[src/rtl/mcpu_pkg.sv]
// Shared micro-CPU constants and fetch types, common to the fetch unit and RAM controller.
// WORD_SIZE/ADDR_WIDTH here must agree with the RAM controller build.
package mcpu_pkg;

   localparam int WORD_SIZE  = 8;
   localparam int ADDR_WIDTH = 8;

   typedef struct packed {
      logic [ADDR_WIDTH-1:0] addr;
      logic [WORD_SIZE-1:0]  word;
   } fetch_entry_t;

   // A depth-1 buffer still carries a 1-bit pointer so every index stays a legal vector.
   function automatic int ptr_width(input int depth);
      return (depth > 1) ? $clog2(depth) : 1;
   endfunction

endpackage

[src/rtl/mcpu_fetch_fifo.sv]
// Prefetch buffer for the fetch stage: DEPTH entries of {addr, word}, FIFO order.
// Flush wins over push and pop; a push into a full buffer is accepted only alongside a pop.
module mcpu_fetch_fifo
   import mcpu_pkg::*;
#(
   parameter int DEPTH = 2,
   localparam int CNT_W = $clog2(DEPTH + 1)
) (
   input  logic                  clk,
   input  logic                  reset,
   input  logic                  flush,
   input  logic                  push,
   input  logic [ADDR_WIDTH-1:0] push_addr,
   input  logic [WORD_SIZE-1:0]  push_word,
   input  logic                  pop,
   output logic [CNT_W-1:0]      count,
   output logic [ADDR_WIDTH-1:0] head_addr,
   output logic [WORD_SIZE-1:0]  head_word
);

   localparam int PTR_W = ptr_width(DEPTH);
   localparam int SLOTS = 1 << PTR_W;
   localparam logic [CNT_W-1:0] FULL = CNT_W'(DEPTH);
   localparam logic [PTR_W-1:0] LAST = PTR_W'(DEPTH - 1);

   fetch_entry_t     mem [SLOTS];
   logic [PTR_W-1:0] rd_ptr;
   logic [PTR_W-1:0] wr_ptr;
   logic             do_push;
   logic             do_pop;

   function automatic logic [PTR_W-1:0] adv(input logic [PTR_W-1:0] p);
      return (p == LAST) ? '0 : p + PTR_W'(1);
   endfunction

   assign do_pop  = pop && (count != '0);
   assign do_push = push && ((count != FULL) || do_pop);

   always_ff @(posedge clk) begin
      if (reset) begin
         rd_ptr <= '0;
         wr_ptr <= '0;
         count  <= '0;
         for (int i = 0; i < SLOTS; i++) mem[i] <= '0;
      end else if (flush) begin
         rd_ptr <= '0;
         wr_ptr <= '0;
         count  <= '0;
      end else begin
         if (do_push) begin
            mem[wr_ptr] <= '{addr: push_addr, word: push_word};
            wr_ptr      <= adv(wr_ptr);
         end
         if (do_pop) rd_ptr <= adv(rd_ptr);
         case ({do_push, do_pop})
            2'b10:   count <= count + CNT_W'(1);
            2'b01:   count <= count - CNT_W'(1);
            default: count <= count;
         endcase
      end
   end

   // When full, head and tail share a slot; the head is read before the edge overwrites it.
   assign head_addr = mem[rd_ptr].addr;
   assign head_word = mem[rd_ptr].word;

endmodule

[src/rtl/mcpu_fetch_unit.sv]
// Instruction fetch stage: PC drives the RAM instruction port, bytes queue for decode.
// MCPU_FETCH_PREFETCH_EN selects a 2-deep prefetch buffer; otherwise a single output register.
module mcpu_fetch_unit #(
   parameter int                    WORD_SIZE  = mcpu_pkg::WORD_SIZE,
   parameter int                    ADDR_WIDTH = mcpu_pkg::ADDR_WIDTH,
   parameter logic [ADDR_WIDTH-1:0] RESET_PC   = '0
) (
   input  logic                  clk,
   input  logic                  reset,
   output logic [ADDR_WIDTH-1:0] instraddr,
   input  logic [WORD_SIZE-1:0]  instrrd,
   input  logic                  halt,
   input  logic                  redirect,
   input  logic [ADDR_WIDTH-1:0] redirect_addr,
   output logic                  instr_valid,
   input  logic                  instr_ready,
   output logic [WORD_SIZE-1:0]  instr_out,
   output logic [ADDR_WIDTH-1:0] instr_pc
);

`ifdef MCPU_FETCH_PREFETCH_EN
   localparam int DEPTH = 2;
`else
   localparam int DEPTH = 1;
`endif
   localparam int CNT_W = $clog2(DEPTH + 1);
   localparam logic [CNT_W-1:0] FULL = CNT_W'(DEPTH);

   logic [ADDR_WIDTH-1:0] pc;
   logic [CNT_W-1:0]      count;
   logic                  pop;
   logic                  fetch;

   assign instr_valid = (count != '0);
   assign pop         = instr_valid && instr_ready;
   // A pop frees a slot this same cycle, so a full buffer still fetches while draining.
   assign fetch       = !reset && !halt && !redirect && ((count != FULL) || pop);
   assign instraddr   = pc;

   always_ff @(posedge clk) begin
      if (reset)         pc <= RESET_PC;
      else if (redirect) pc <= redirect_addr;
      else if (fetch)    pc <= pc + ADDR_WIDTH'(1);
   end

   mcpu_fetch_fifo #(
      .DEPTH(DEPTH)
   ) u_fifo (
      .clk       (clk),
      .reset     (reset),
      .flush     (redirect),
      .push      (fetch),
      .push_addr (pc),
      .push_word (instrrd),
      .pop       (pop),
      .count     (count),
      .head_addr (instr_pc),
      .head_word (instr_out)
   );

endmodule
[config.mk]
export PLATFORM = asap7
export DESIGN_NAME = mcpu_fetch_unit
export DESIGN_NICKNAME = d
export VERILOG_FILES = /design/src/rtl/mcpu_pkg.sv /design/src/rtl/mcpu_fetch_fifo.sv /design/src/rtl/mcpu_fetch_unit.sv
export SDC_FILE = /design/constraint.sdc
export NUM_CORES = 1
export LEC_CHECK = 0
export ABC_CLOCK_PERIOD_IN_PS = 230
export BUFFER_PORTS_ARGS = -buffer_cell BUFx2_ASAP7_75t_R
export CAP_MARGIN = 20
export CORE_MARGIN = 1
export CORE_UTILIZATION = 45
export CORNER = TC
export CTS_CLUSTER_DIAMETER = 25
export CTS_CLUSTER_SIZE = 10
export DETAILED_ROUTE_END_ITERATION = 10
export PLACE_DENSITY = 0.77
export SYNTH_ARGS = -nofsm -noshare
export SYNTH_HDL_FRONTEND = slang
export SYNTH_HIERARCHICAL = 1
export SYNTH_MINIMUM_KEEP_SIZE = 0
export SYNTH_SLANG_ARGS = --single-unit
[constraint.sdc]
# times in ps, capacitances in fF
create_clock -name clk -period 230 [get_ports clk]
set_input_delay 0 -clock clk [delete_from_list [all_inputs] [get_ports clk]]
set_output_delay 0 -clock clk [all_outputs]
set_load 0.5 [all_outputs]
==> impl_metrics.tcl, run 1 <==
set metrics [dict create \
    drive_gt1_share_pct 54.4 \
    vdd_drop_max_uv 3000 \
    ant_nets 0 \
    cts_tree "done" \
    yosys.cell_types.count 25 \
    die_area_um2 63.5 \
    clock-sinks 25 \
    holdWs_ps 3.53 \
    synth.area.top_cells "DFFHQNx1 45%, AO32x2 8.2%, INVx1 8.2%, AO32x1 5.1%, AND3x1 2.7%" \
    synth.cell_area_um2 16.0 \
    min_path_type "input pin to register" \
    async_flop_share_pct 0 \
    clkPwrFrac_pct 22.7 \
    clk_latency_ps 48 \
    fillers 174 \
    core_um2 33.7 \
    m4_length_um 37 \
    die_width_um 7.97 \
    yosysMostFrequentCell "INVx1" \
    initial_core_util_pct 47.6 \
    track_usage_pct 7.68 \
    synthTopCellsByCount "30 x INVx1, 25 x DFFHQNx1, 10 x AO32x2" \
    gp_congestion 0.487 \
    synth_seq_cells 25 \
    cp_max_fo 5 \
    worstPathArrival_ps 260 \
    required_ps 268 \
    syn_to_final_growth_pct 46.5 \
    io_buffers 45 \
    routedWlPerCell_um 1.50 \
    path_class "register to register" \
    ys.flop_type "DFFHQNx1" \
    cts_htree_levels 1 \
    final_core_util_pct 69.7 \
    critPathCaptureType "register" \
    post-route-period-util_pct 96.3 \
    synth_top_area_cell "DFFHQNx1" \
    via_per_inst 5.96 \
    routed.top_layer "M5" \
    path_clk_slew_ps 39 \
    p_leak_nw 21.0 \
    synth_area_per_cell_um2 0.130 \
    yosysWarningCount 33 \
    drtPass1Iterations 3 \
    clock.fmax_ghz 4.52 \
    worst_pin_slew_ps 98.6 \
    grt_pass1_vias 1430 \
    grt_max_degree 18 \
    num_antenna_cells 0 \
    hpwlAfterDp_um 275 \
    ys_seq_area_share_pct 45.5 \
    drv_cap 0 \
    hold_viol_final 0 \
    p_int_uw 177 \
    power.share.combinational_pct 19.8 \
    p_seq_share_pct 57.5 \
    wl_m2_um 135 \
    switching_share_pct 25.0 \
    synth_top_cell_area_share_pct 45.5 \
    synth_cells 123 \
    grt_pass1_wl_um 612 \
    ctsResizeCount 0 \
    num_rows 21 \
    status "finished, final reports clean" \
    finalWirelength_um 373 \
    cts_max_path_buffers 2 \
    setup_violations 0 \
    cts_root_buffer "BUFx2" \
    finClkSkew_ps 4.18 \
    drc 0 \
    die_h_um 7.97 \
    setup_tns_ps 0 \
    nNetsFinal 228 \
    ioPinCount 46 \
    grt.overflow.total 0 \
    power_density_nw_per_um2 10100 \
    finalMaxSlewViolations 0 \
    syn_nets 144 \
    slew_headroom_pct 69.2 \
    cts-buffers-inserted 3 \
    switchingPower_uw 59.2 \
    p_total_uw 236 \
    dr_wl_m3_um 178 \
    rsz0062_at_grt "no" \
    worstSetupStartpointType "register" \
    drt_iter0_drc 71 \
    vias 1479 \
    period_needed_ps 221 \
]
## layout make-up
class                   count  area, µm²  share of cell area, %
flip-flops and latches     25       7.29                   31.0
multi-input cells          63       7.06                   30.0
repair buffers             84       6.30                   26.8
inverters                  30       1.33                   5.65
well taps                  42       1.22                   5.21
clock buffers               4      0.292                   1.24
## metal layers
metal  vias to the layer above  GRT usage, %
M7                           -             0
M1                         599             -
M6                           0             0
M3                          95          15.8
M2                         764          16.1
M5                           0          3.02
M4                          21          2.66
## registers in the layout, summed over array words and instances, names as in the netlist
signal / count
instraddr: 8
u_fifo/count: 1
u_fifo/mem: 16
## layout by cell type (no fill, tap or decap), drive strengths merged
master / n
AOI211: 2
AND2: 3
AO32: 17
AO221: 2
OA211: 1
AND3: 5
AND4: 3
OR2: 1
OR4: 2
OAI21: 1
BUF: 88
DFFHQN: 25
INV: 30
AO21: 3
AO211: 1
NAND2: 2
AOI21: 3
OA21: 4
OR3: 6
AND5: 1
NOR2: 5
XNOR2: 1
## critical path, stage by stage, from the launching register on
cell	delay (ps)
DFFHQNx1	70
INVx2	17
BUFx3	25
AOI211x1	34
AND5x1	48
OR3x2	18
## stage by stage
stage	std cells	setup WS [ps]	instance area (µm²)
floorplan	123	-1.63	16.1
global placement	211	5.84	20.7
detailed placement	211	1.66	20.7
CTS	246	9.02	23.3
global route	248	3.22	23.5
finish	248	8.57	23.5
## logic make-up (layout without fill, tap and decap cells)
logic type / after synthesis / count (layout) / share of synthesized area [%]
xor+xnor: 1 / 1 / 1.00
simple gates: 28 / 28 / 16.1
compound gates: 34 / 34 / 26.5
flops: 25 / 25 / 45.5
buf+inv: 35 / 118 / 10.9
## final timing paths
kind / start / endpoint / slack (ps) / depth (start not counted)
worst min register to register: u_fifo/mem[0][14] / u_fifo/mem[0][14] / 62 / 2
worst max-delay path: u_fifo/count / instraddr[7] / 9 / 5
worst min-delay path: instrrd[7] / u_fifo/mem[0][7] / 4 / 4
worst max register to register: u_fifo/count / instraddr[7] / 9 / 5
## power groups by stage
stage	Sequential [mW]	Combinational (mW)	Clock [mW]
4_1_cts	0.136	0.0459	0.0547
3_3_place_gp	0.142	0.0357	0
5_1_grt	0.136	0.0491	0.0582
2_1_floorplan	0.142	0.0206	0
3_5_place_dp	0.142	0.0363	0
6_report	0.136	0.0468	0.0536
## timing repair
| action | 4_1_cts | 5_1_grt |
|---|---|---|
| hold endpoints to repair | 16 | 2 |
| hold buffers | 29 | 2 |
| setup buffers | 2 | 0 |
| setup endpoints to repair | 5 | 0 |
Power figures use the tool's default switching activity.
==> inputs of run 2 (changes only) <==
- RECOVER_POWER: default -> 100
==> impl_metrics.tcl, run 2 (synthesis gave the netlist of run 1 again) <==
set metrics [dict create \
    die_area_um2 63.5 \
    ctsResizeCount 0 \
    io_buffers 45 \
    clk_latency_ps 48 \
    grt_pass1_vias 1430 \
    worstSetupStartpointType "register" \
    grt_pass1_wl_um 612 \
    drive_gt1_share_pct 54.4 \
    m4_length_um 35 \
    die_h_um 7.97 \
    path_clk_slew_ps 39 \
    holdCritStartpoint "instrrd[7]" \
    finalMaxSlewViolations 0 \
    required_ps 268 \
    cts_max_path_buffers 2 \
    grt_max_degree 18 \
    slew_headroom_pct 69.0 \
    cts_tree "done" \
    cp_max_fo 5 \
    core_um2 33.7 \
    ant_nets 0 \
    finalWirelength_um 374 \
    status "finished, final reports clean" \
    p_seq_share_pct 57.6 \
    fillers 179 \
    rsz0062_at_grt "no" \
    num_antenna_cells 0 \
    vias 1497 \
    track_usage_pct 7.68 \
    setup.worst_path.start "u_fifo/count" \
    wl_m2_um 137 \
    power_density_nw_per_um2 10100 \
    vdd_drop_max_uv 3000 \
    cts-buffers-inserted 3 \
    regMostFlops "u_fifo/mem" \
    worstPathArrival_ps 258 \
    drtPass1Iterations 3 \
    largest_reg_flops 16 \
    dpl_cell_area_um2 20.7 \
    die_width_um 7.97 \
    num_rows 21 \
    syn_to_final_growth_pct 45.7 \
    p_total_uw 236 \
    drv_cap 0 \
    power.share.combinational_pct 19.6 \
    final_cell_mix "84 x BUFx2, 29 x INVx1, 25 x DFFHQNx1" \
    hold_viol_final 0 \
    post-route-period-util_pct 95.4 \
    setup_tns_ps 0 \
    setup_violations 0 \
    clock-sinks 25 \
    hpwlAfterDp_um 275 \
    path_class "register to register" \
    switchingPower_uw 59.2 \
    clock.fmax_ghz 4.56 \
    gp_congestion 0.487 \
    initial_core_util_pct 47.6 \
    cts_htree_levels 1 \
    stdcell_area_um2 23.4 \
    routedWlPerCell_um 1.51 \
    dr_wl_m3_um 180 \
    period_needed_ps 219 \
    cts_root_buffer "BUFx2" \
    via_per_inst 6.04 \
    worst_pin_slew_ps 99.2 \
    finClkSkew_ps 4.19 \
    ioPinCount 46 \
    p_int_uw 177 \
    critPathCaptureType "register" \
    clkPwrFrac_pct 22.8 \
    min_path_type "input pin to register" \
    switching_share_pct 25.1 \
    nNetsFinal 228 \
    rr_startpoint "u_fifo/count" \
    p_leak_nw 20.7 \
    final_common_cell "BUFx2" \
    drt_iter0_drc 75 \
    drc 0 \
    grt.overflow.total 0 \
]
## run 2: per-layer routing
metal	track usage (%)	part of all wire (%)
M7	0	0
M2	16.1	37
M4	2.66	9.4
M5	3.02	5.3
M3	15.8	48
M6	0	0
## run 2: path summary, 6_finish.rpt
kind,to,slack (ps),depth (start not counted)
hold / removal,u_fifo/mem[0][7],3,4
hold reg to reg,u_fifo/mem[0][14],62,2
setup reg to reg,instraddr[7],11,5
setup / recovery,instraddr[7],11,5
## run 2: per-stage QoR
stage / instances / hold WS, ps / utilization, % / worst slack, ps
final: 248 / 3.43 / 69.4 / 10.6
after global routing: 248 / 1.44 / 69.4 / 5.12
after CTS: 246 / 0.844 / 69.3 / 9.02
after detailed placement: 211 / 27.6 / 61.5 / 1.66
after global placement: 211 / 27.1 / 61.5 / 5.84
after floorplan: 123 / 10.4 / - / -1.63
## run 2: what timing repair did
action,CTS,global route
hold buffers,29,2
endpoints found under the setup margin,5,0
endpoints found under the hold margin,16,2
setup buffers,2,0
## run 2: worst max-delay path, stage by stage (launching register included)
cell and delay [ps]:
DFFHQNx1 70, INVx2 15, BUFx3 24, AOI211x1 34
AND5x1 48, OR3x2 18
## run 2: cell type report
type / instances / area [µm²] / share of cell area (%)
sequential: 25 / 7.29 / 31.2
timing repair buffer: 84 / 6.24 / 26.7
inverter: 30 / 1.33 / 5.68
multi-input combinational: 63 / 7.00 / 29.9
tap: 42 / 1.22 / 5.24
clock buffer: 4 / 0.292 / 1.25
## run 2: power groups by stage
stage	Clock (mW)	Sequential [mW]	Combinational, mW
2_1_floorplan	0	0.142	0.0206
3_3_place_gp	0	0.142	0.0357
3_5_place_dp	0	0.142	0.0363
4_1_cts	0.0547	0.136	0.0459
5_1_grt	0.0582	0.136	0.0484
6_report	0.0537	0.136	0.0462
==> inputs of run 3 (changes only) <==
- CORE_ASPECT_RATIO: default -> 0.7
==> impl_metrics.tcl, run 3 (synthesis gave the netlist of run 1 again) <==
set metrics [dict create \
    status "finished, final reports clean" \
    nNetsFinal 234 \
    worstPathArrival_ps 271 \
    grt_pass1_vias 1571 \
    cts-buffers-inserted 3 \
    initial_core_util_pct 46.6 \
    grt_max_degree 18 \
    cts_htree_levels 1 \
    track_usage_pct 7.89 \
    die_h_um 7.00 \
    num_rows 18 \
    worst_pin_slew_ps 97.6 \
    clk_latency_ps 52 \
    core_um2 34.4 \
    p_total_uw 282 \
    grt.overflow.total 0 \
    regMostFlops "u_fifo/mem" \
    drtPass1Iterations 2 \
    final_cell_mix "84 x BUFx2, 29 x INVx1, 25 x DFFHQNx1" \
    num_antenna_cells 0 \
    setup_violations 0 \
    hpwlAfterDp_um 275 \
    final_common_cell "BUFx2" \
    drive_gt1_share_pct 55.7 \
    drc 0 \
    path_clk_slew_ps 47 \
    gp_congestion 0.510 \
    drt_iter0_drc 46 \
    ant_nets 0 \
    finClkSkew_ps 4.87 \
    hold_viol_final 0 \
    p_seq_share_pct 48.3 \
    routedWlPerCell_um 1.57 \
    cts_root_buffer "BUFx2" \
    slew_headroom_pct 69.5 \
    vdd_drop_max_uv 4660 \
    path_buf_inv 4 \
    switchingPower_uw 65.7 \
    slowest_delay_ps 65 \
    p_int_uw 216 \
    io_buffers 45 \
    dpl_cell_area_um2 20.4 \
    cp_max_fo 16 \
    cts_tree "done" \
    die_area_um2 63.9 \
    final_core_util_pct 70.4 \
    required_ps 275 \
    finalWirelength_um 389 \
    switching_share_pct 23.3 \
    path_cells "BUFx3 -> BUFx3 -> OA21x2 -> AOI21x1 -> BUFx6f -> AO32x1 -> BUFx2" \
    p_leak_nw 22.6 \
    power.share.combinational_pct 16.7 \
    period_needed_ps 226 \
    power_density_nw_per_um2 11700 \
    clock.fmax_ghz 4.42 \
    grt_pass1_wl_um 668 \
    largest_reg_flops 16 \
    path_common_cell "BUFx3" \
    cts_max_path_buffers 2 \
    syn_to_final_growth_pct 50.8 \
    critPathCaptureType "register" \
    crit_family "buffers and inverters" \
    stdcell_area_um2 24.2 \
    finalMaxSlewViolations 0 \
    drv_cap 0 \
    ioPinCount 46 \
    worstSetupStartpointType "register" \
    clkPwrFrac_pct 35.0 \
    min_path_type "input pin to register" \
    clock-sinks 25 \
    cp_slowest_cell "DFFHQNx1" \
    post-route-period-util_pct 98.3 \
    path_class "register to register" \
    die_width_um 9.14 \
    via_per_inst 6.14 \
    vias 1523 \
]
run 3: metal layers:
| metal | up-vias | wire [µm] | GRT usage, % |
|---|---|---|---|
| M1 | 611 | - | - |
| M2 | 776 | 133 | 15.2 |
| M3 | 102 | 190 | 16.4 |
| M4 | 34 | 36 | 3.49 |
| M5 | 0 | 29 | 3.54 |
| M6 | 0 | 0 | 0 |
| M7 | - | 0 | 0 |
run 3: what timing repair did:
| action | in CTS | in global routing |
|---|---|---|
| pin swaps | 1 | 0 |
| setup endpoints to repair | 9 | 1 |
| hold buffers | 36 | 0 |
| setup buffers | 1 | 3 |
| gates resized for setup | 0 | 0 |
| hold endpoints to repair | 17 | 0 |
run 3: layout make-up:
type | count | area (µm²)
fill | 181 | 10.2
clock buffer | 4 | 0.656
sequential | 25 | 7.29
multi-input combinational | 63 | 7.06
inverter | 30 | 1.33
timing repair buffer | 90 | 6.81
tap | 36 | 1.05
run 3: worst paths after layout:
kind | start | endpoint | slack (ps) | depth (start not counted)
setup / recovery | u_fifo/count | u_fifo/mem[0][7] | 4 | 7
hold / removal | instrrd[4] | u_fifo/mem[0][4] | 1 | 4
setup reg to reg | u_fifo/count | u_fifo/mem[0][7] | 4 | 7
hold reg to reg | u_fifo/mem[0][13] | u_fifo/mem[0][13] | 62 | 2
run 3: stage by stage:
step	instances	setup slack, ps	setup TNS [ps]	hold WS, ps
2_1_floorplan	123	-1.63	-16.3	10.4
3_3_place_gp	204	4.47	0	27.3
3_5_place_dp	204	0.420	0	27.6
4_1_cts	245	4.84	0	1.08
5_1_grt	248	-0.867	-0.867	0.105
6_report	248	3.85	0	1.18
run 3: worst register-to-register path: stages, from the launching register on:
cell,delay (ps)
DFFHQNx1,65
BUFx3,24
BUFx3,18
OA21x2,26
AOI21x1,16
BUFx6f,25
AO32x1,28
BUFx2,18
run 3: power groups by stage:
| stage | logic (mW) | clock network, mW | registers (mW) |
|---|---|---|---|
| finish | 0.0472 | 0.0987 | 0.136 |
| global route | 0.0496 | 0.102 | 0.137 |
| CTS | 0.0461 | 0.0984 | 0.136 |
| detailed placement | 0.0352 | 0 | 0.142 |
| global placement | 0.0346 | 0 | 0.142 |
| floorplan | 0.0206 | 0 | 0.142 |
